File: src/rtl/subband_synthesis.sv
// Synthesis side of the 16-band filterbank: per-band gain, serial MAC over one
// captured frame, then round-half-up and saturate to sfix15_En14.
module subband_lane #(
    parameter int IN_W   = 37,
    parameter int GAIN_W = 16
) (
    input  logic                     clock,
    input  logic                     reset,
    input  logic                     capture,
    input  logic                     gain_wr,
    input  logic [IN_W-1:0]          band,
    input  logic [GAIN_W-1:0]        gain_data,
    output logic signed [IN_W-1:0]   snap,
    output logic signed [GAIN_W-1:0] gain
);
    localparam logic signed [GAIN_W-1:0] GAIN_ONE = {2'b01, {(GAIN_W-2){1'b0}}};

    // Gain writes ignore clk_enable so software can retune while the datapath is frozen.
    always_ff @(posedge clock) begin
        if (!reset) begin
            snap <= '0;
            gain <= GAIN_ONE;
        end else begin
            if (capture) snap <= band;
            if (gain_wr) gain <= gain_data;
        end
    end
endmodule

module subband_synthesis #(
    parameter int NBANDS = 16,
    parameter int IN_W   = 37,
    parameter int GAIN_W = 16,
    parameter int OUT_W  = 15
) (
    input  logic                   clock,
    input  logic                   reset,
    input  logic                   clk_enable,
    input  logic [NBANDS*IN_W-1:0] band_in,
    input  logic                   frame_strobe,
    input  logic                   gain_we,
    input  logic [3:0]             gain_addr,
    input  logic [GAIN_W-1:0]      gain_data,
    output logic [OUT_W-1:0]       filter_out,
    output logic                   out_valid,
    output logic                   busy,
    output logic                   overrun
);
    localparam int PROD_W = IN_W + GAIN_W;
    localparam int ACC_W  = PROD_W + 4;
    localparam int SH_W   = ACC_W - 32;
    localparam logic signed [ACC_W-1:0] RND  = {{(ACC_W-32){1'b0}}, 1'b1, 31'b0};
    localparam logic signed [SH_W-1:0]  OMAX = SH_W'((1 << (OUT_W-1)) - 1);
    localparam logic signed [SH_W-1:0]  OMIN = SH_W'(-(1 << (OUT_W-1)));

    typedef enum logic [1:0] {IDLE, MAC, ROUND} state_t;

    state_t                    state, state_nxt;
    logic [3:0]                idx;
    logic signed [ACC_W-1:0]   acc;
    logic signed [IN_W-1:0]    snap [NBANDS];
    logic signed [GAIN_W-1:0]  gain [NBANDS];
    logic signed [PROD_W-1:0]  prod;
    logic signed [SH_W-1:0]    rnd_q;
    logic [OUT_W-1:0]          sat_q;
    logic                      capture;

    assign capture = clk_enable && (state == IDLE) && frame_strobe;

    for (genvar k = 0; k < NBANDS; k++) begin : g_lane
        subband_lane #(.IN_W(IN_W), .GAIN_W(GAIN_W)) u_lane (
            .clock     (clock),
            .reset     (reset),
            .capture   (capture),
            .gain_wr   (gain_we && (gain_addr == 4'(k))),
            .band      (band_in[k*IN_W +: IN_W]),
            .gain_data (gain_data),
            .snap      (snap[k]),
            .gain      (gain[k])
        );
    end

    assign prod  = PROD_W'(snap[idx]) * PROD_W'(gain[idx]);
    assign rnd_q = SH_W'((acc + RND) >>> 32);

    always_comb begin
        if (rnd_q > OMAX)      sat_q = OMAX[OUT_W-1:0];
        else if (rnd_q < OMIN) sat_q = OMIN[OUT_W-1:0];
        else                   sat_q = rnd_q[OUT_W-1:0];
    end

    always_ff @(posedge clock) begin
        if (!reset)          state <= IDLE;
        else if (clk_enable) state <= state_nxt;
    end

    always_comb begin
        state_nxt = state;
        case (state)
            IDLE:    if (frame_strobe) state_nxt = MAC;
            MAC:     if (idx == 4'(NBANDS-1)) state_nxt = ROUND;
            ROUND:   state_nxt = IDLE;
            default: state_nxt = IDLE;
        endcase
    end

    always_comb begin
        busy = (state != IDLE);
    end

    always_ff @(posedge clock) begin
        if (!reset) begin
            acc        <= '0;
            idx        <= '0;
            filter_out <= '0;
            out_valid  <= 1'b0;
            overrun    <= 1'b0;
        end else begin
            out_valid <= 1'b0;
            if (clk_enable) begin
                case (state)
                    IDLE: if (frame_strobe) begin
                        acc <= '0;
                        idx <= '0;
                    end
                    MAC: begin
                        acc <= acc + ACC_W'(prod);
                        idx <= idx + 4'd1;
                    end
                    ROUND: begin
                        filter_out <= sat_q;
                        out_valid  <= 1'b1;
                    end
                    default: ;
                endcase
                // A strobe landing mid-frame is dropped but remembered until reset.
                if (busy && frame_strobe) overrun <= 1'b1;
            end
        end
    end
endmodule

File: config.mk
export PLATFORM = asap7
export DESIGN_NAME = subband_synthesis
export DESIGN_NICKNAME = d
export VERILOG_FILES = /design/src/rtl/subband_synthesis.sv
export SDC_FILE = /design/constraint.sdc
export NUM_CORES = 2
export LEC_CHECK = 0
export ABC_CLOCK_PERIOD_IN_PS = 4160
export BUFFER_PORTS_ARGS = -buffer_cell BUFx2_ASAP7_75t_R
export CAP_MARGIN = 0
export CORE_ASPECT_RATIO = 1.2
export CORE_MARGIN = 1
export CORE_UTILIZATION = 50
export CORNER = WC
export DETAILED_ROUTE_END_ITERATION = 12
export MAX_ROUTING_LAYER = M5
export PLACE_DENSITY = 0.7
export SYNTH_ARGS = -nofsm -noshare
export SYNTH_HDL_FRONTEND = slang
export SYNTH_HIERARCHICAL = 1
export SYNTH_MINIMUM_KEEP_SIZE = 0
export SYNTH_SLANG_ARGS = --single-unit
File: constraint.sdc
# times in ps, capacitances in fF
create_clock -name clock -period 4160 [get_ports clock]
set_input_delay 1040 -clock clock [delete_from_list [all_inputs] [get_ports clock]]
set_output_delay 1040 -clock clock [all_outputs]
set_load 5 [all_outputs]
After elaboration in Yosys (flattened, before gate mapping)
Cells that the tools add are included.
Storage, ports and cells
  output and inout bits: 18
  input port bits: 617
  word-level logic and storage cells: 110
  register bits: 928
Operators by class
  eq/ne operators: 20
  muxes and demuxes: 16
  $mul: 1
  order comparisons: 3
  bitwise gates (word level): 1
  $add $sub $neg: 3
  reductions and logical operators: 28
Operator list (number)
  $bmux 37 s4: 1
  $pmux 57 s2: 1
  $mux 37: 2
  $bmux 16 s4: 1
  $add 57x33->57 const B: 1
  $add 57x53->57: 1
  $mux 57: 1
  $mul 37x16->53: 1
  $eq 4x4->1 const B: 9
  $mux 16: 2
  $mux 15: 2
  $gt 25x15->1 const B: 1
  $lt 25x15->1 const B: 1
  $logic_and 1x1->1: 19
  $eq 4x3->1 const B: 4
  $eq 4x2->1 const B: 2
  $pmux 4 s2: 1
  $reduce_and 2->1: 3
  $reduce_and 3->1: 2
  $ge 5x5->1 const B: 1
  $not 4->5: 1
  $add 4x1->4 const B: 1
  $eq 4x1->1 const B: 1
  $logic_not 4->1: 1
  9 further kinds: 12

Depth between registers and ports, before layout
  depth in word-level cells: 7
  depth in mapped cells: 43
  mapped depth without buffers: 32

By module
The synthesis kept the hierarchy.
Modules (own cells, without submodules)
  subband_lane: seq. area each 15.455 um^2, instances 16, area an instance 38.418 um^2, cells each 319
  subband_synthesis: seq. area each 23.328 um^2, instances 1, area an instance 518.523 um^2, cells each 5178

Worst setup path before layout
No wires, ideal clock.
  path type: reg2reg
  start point: reg idx[0]
  end point: reg acc[51]
  cell stages (with the launch flop): 39
  path slack: 2228.4 ps
  arrival: 1902.8 ps
  library setup time: 28.8 ps
  path buffers: 12
  period minus slack after synthesis: 1931.6 ps
  data required time: 4131.2 ps
  path through: DFFHQNx1 -> BUFx6f -> INVx3 -> BUFx3 -> BUFx3 -> BUFx2 -> BUFx2 -> BUFx2 -> BUFx2 -> BUFx2 -> BUFx2 -> BUFx2 -> BUFx2 -> AO21x1 -> AO21x1 -> OAI21x1 -> OAI21x1 -> BUFx2 -> (+3 left out) -> INVx1 -> FAx1 -> XOR2x2 -> FAx1 -> INVx1 -> FAx1 -> XOR2x2 -> NAND2x1 -> NOR2x1 -> AND2x2 -> AO221x2 -> AO21x2 -> AO21x1 -> AO31x2 -> AND3x1 -> OA31x2 -> AND3x1 -> OA31x2
On the way
  cells in the longest elaborated chain, start to end: 7
  elaborated cells on any way between the ends: 10
  those cells by class: 1 x add/sub; 1 x mul; 7 x mux; 1 x bitwise
RTL lines
  start: declaration: line 59  | logic [3:0] idx;
  start signal: assignment: line 128  | idx <= idx + 4'd1;
  $not 4->5 (implied by the code) (*): line 83  | assign prod = PROD_W'(snap[idx]) * PROD_W'(gain[idx]);
  $bmux 37 s4 / $bmux 16 s4 (equally long branches): line 83
  $mux 37 (implied by the code) / $mux 16 (equally long branches) (2 in a row): line 83
  $mul 37x16->53 (*): line 83
  $add 57x53->57 (*): line 127  | acc <= acc + ACC_W'(prod);
  $pmux 57 s2 (*): line 121  | case (state)
  end signal: assignment: line 127
  end: declaration: line 60  | logic signed [ACC_W-1:0] acc;
Every way passes the cells marked *; elsewhere a longest branch is shown, timed or not. The select of a mux whose other input is x is not followed.
A chain may end at the register's enable or synchronous reset.

Final worst setup path
  start point: reg idx[1]
  end point: reg acc[52]
Same word-level chain as after synthesis.

==> flow_metrics.env <==
export IMPL_nFillCells=11400
export IMPL_finalMaxSlewViolations=21
export IMPL_cts_hold_buf=0
export IMPL_grt_use_total_pct=16.9
export IMPL_setup_violations=0
export IMPL_powerDensity_mw_per_mm2=628
export IMPL_wl_um=27100
export IMPL_yosysSeqAreaShare_pct=23.9
export IMPL_cts_setup_buffers=0
export IMPL_yosys_warnings=48
export IMPL_place_inst=10000
export IMPL_die_h_um=54.2
export IMPL_drv_cap=0
export IMPL_dieArea_sq_mm=0.00246
export IMPL_fmaxAchievable_ghz=0.447
export IMPL_clk_pin_slew_ps=23
export IMPL_areaGrowthSynthToFinish_pct=-4.94
export IMPL_min_period_ps=2235
export IMPL_routedWlPerCell_um=2.68
export IMPL_io_pins=635
export IMPL_slew_headroom_pct=-0.910
export IMPL_slowest_delay_ps=153
export IMPL_layout_cells_non_filler=10100
export IMPL_place_ws_ps=1953
export IMPL_synth_fa_ha_area_share_pct=11.6
export IMPL_ctsResizeCount=0
export IMPL_violations="max-slew violations"
export IMPL_status="finished with violations"
export IMPL_synth_comb_area_leader="buffers and inverters"
export IMPL_cp_max_fo=67
export IMPL_start_util_pct=50.3
export IMPL_synth_seq_cells=928
export IMPL_grt_ovfl_total=0
export IMPL_ant_nets=0
export IMPL_ys_async_sr_fraction_pct=0
export IMPL_avgSynthCellArea_sq_um=0.110
export IMPL_rsz0062_at_grt="false"
export IMPL_worstReg2RegStart="idx[1]"
export IMPL_yosysMostFrequentCell="INVx1"
export IMPL_synth_top_area_cell="DFFHQNx1"
export IMPL_crit_arrival_ps=2340
export IMPL_utilization_pct=47.9
export IMPL_cp_end_kind="register"
export IMPL_core_sq_mm=0.00225
export IMPL_crit_path_start="idx[1]"
export IMPL_yosys_area_share_simple_pct=19.2
export IMPL_grt_pass1_wl_um=40100
export IMPL_gp_congestion=0.716
export IMPL_drt_pre_antenna_iters=5
export IMPL_p_total_mw=0.676
export IMPL_grt_pass1_vias=70000
export IMPL_worst_pin_slew_ps=323
export IMPL_fin_crit_sh_pct=53.7
export IMPL_dp_hpwl_um=20400
export IMPL_fin_setup_tns_ps=0
export IMPL_cts_sinks=928
export IMPL_ys_flop_type="DFFHQNx1"
export IMPL_clock_path_buffers=3
export IMPL_synthCells=10300
export IMPL_synth_compound_area_share_pct=17.8
export IMPL_drcViolationCount=0
export IMPL_hold_path_class="reg -> reg"
export IMPL_cp_top_family="buffers and inverters"
export IMPL_fin_ws_ps=1925
export IMPL_grt_max_degree=125
export IMPL_critical_path_slowest_cell="DFFHQNx3"
export IMPL_leakage_nw=13800
export IMPL_htreeDepth=2
export IMPL_cts_tree="built"
export IMPL_ctsRootBufferMaster="BUFx16f"
export IMPL_synth_xor_area_share_pct=3.07
export IMPL_netlist_cell_type_count=46
export IMPL_crit_top_cell="FAx1"
export IMPL_first_iter_violations=2283
export IMPL_rows=192
export IMPL_required_ps=4265
export IMPL_drive_gt1_share_pct=32.5
export IMPL_timing_setup_critical_path_class="reg -> reg"
export IMPL_vias=74700
export IMPL_worstSkewPairLatency_ps=139
export IMPL_synth_top_area_share_pct=23.9
export IMPL_synth_area_top_cells="DFFHQNx1 24%, OA211x2 11%, FAx1 11%"
export IMPL_die_x_um=45.5
export IMPL_netlist_area_sq_mm=0.00113
export IMPL_cts_buffers_inserted=53
export IMPL_fin_nets=10800
export IMPL_peakVddDrop_mv=0.548
export IMPL_diodes=0
export IMPL_fin_skew_ps=16.3
export IMPL_vias_per_cell=7.37
export IMPL_syn_nets=11500
export IMPL_worstPathBufferInverterCount=9
export IMPL_io_buffers=634
export IMPL_finalHoldViolations=0
export IMPL_cp_start_kind="register"
export IMPL_min_delay_start="acc[33]"
export IMPL_yosys_top_cells_count="2705 x INVx1, 1279 x NAND2x1, 1071 x OA211x2, 928 x DFFHQNx1, 839 x BUFx2"
-- report_power, final --
group | leakage (nW) | total [mW] | switching [mW] | internal [mW]
registers | 2480 | 0.235 | 0.00542 | 0.227
logic | 10700 | 0.246 | 0.133 | 0.103
clock network | 632 | 0.196 | 0.0796 | 0.116
-- worst paths after layout --
check	to	slack [ps]	cells after the start
worst max-delay path	acc[52]	1925	33
worst min-delay path	acc[33]	84	1
worst max register to register	acc[52]	1925	33
worst min register to register	acc[33]	84	1
-- cell usage in the layout (no fill, tap or decap), drive strengths merged --
cell type / count
AO22: 2
OAI22: 26
AO33: 8
FA: 602
OR4: 10
AND5: 5
NOR3: 2
OA21: 65
INV: 2729
NAND2: 1279
AND3: 100
OA211: 1071
CKINVDC: 9
DFFHQN: 928
AND4: 9
OR3: 95
AO32: 33
OR5: 1
OAI21: 104
AOI21: 63
BUF: 819
AOI22: 1
AO21: 376
AO31: 1
OA33: 2
OR2: 112
XNOR2: 109
NOR2: 137
XOR2: 107
NAND3: 4
OA31: 3
AOI211: 8
OA22: 4
AO221: 34
AO211: 2
MAJ: 65
AND2: 728
-- through the flow --
| step | hold slack, ps | area [sq um] |
|---|---|---|
| after global placement | 82.3 | 1050 |
| after global routing | 90.9 | 1080 |
| after floorplan | 79.8 | 1130 |
| after CTS | 84.0 | 1080 |
| after detailed placement | 83.7 | 1050 |
| final | 84.1 | 1080 |
-- cells by family after synthesis --
| logic type | count (synthesis) |
|---|---|
| buf+inv | 4186 |
| xor+xnor | 216 |
| flops | 928 |
| fa+ha+maj | 667 |
| simple gates | 2482 |
| compound gates | 1803 |
-- routing by layer --
metal | wire (um) | GRT usage, %
M6 | 0 | -
M4 | 2970 | 2.91
M7 | 0 | -
M3 | 14200 | 28.4
M5 | 1460 | 4.32
M2 | 8500 | 27.1
-- layout make-up --
type	instances	area, sq um	share of cell area (%)
multi-input combinational	5168	586	54.4
sequential	928	271	25.1
inverter	2723	120	11.1
timing repair buffer	735	55.7	5.17
clock buffer	84	27.0	2.51
tap	481	14.0	1.30
clock inverter	15	3.83	0.356
-- worst reg2reg max path: cells and delay by family (launching register included) --
family / cells / stage delay, ps
buffers and inverters: 9 / 716
adder cells (fa/ha/maj): 7 / 572
AO/OA/AOI/OAI: 9 / 405
AND/OR/NAND/NOR: 7 / 303
flip-flops: 1 / 153
XOR/XNOR: 1 / 55
-- state kept, by name, summed over array words and instances, names as in the netlist --
| name | count |
|---|---|
| overrun | 1 |
| acc | 57 |
| g_lane.u_lane/snap | 592 |
| idx | 4 |
| out_valid | 1 |
| filter_out | 15 |
| g_lane.u_lane/gain | 256 |
| state | 2 |
(Power assumes the default switching activity.)
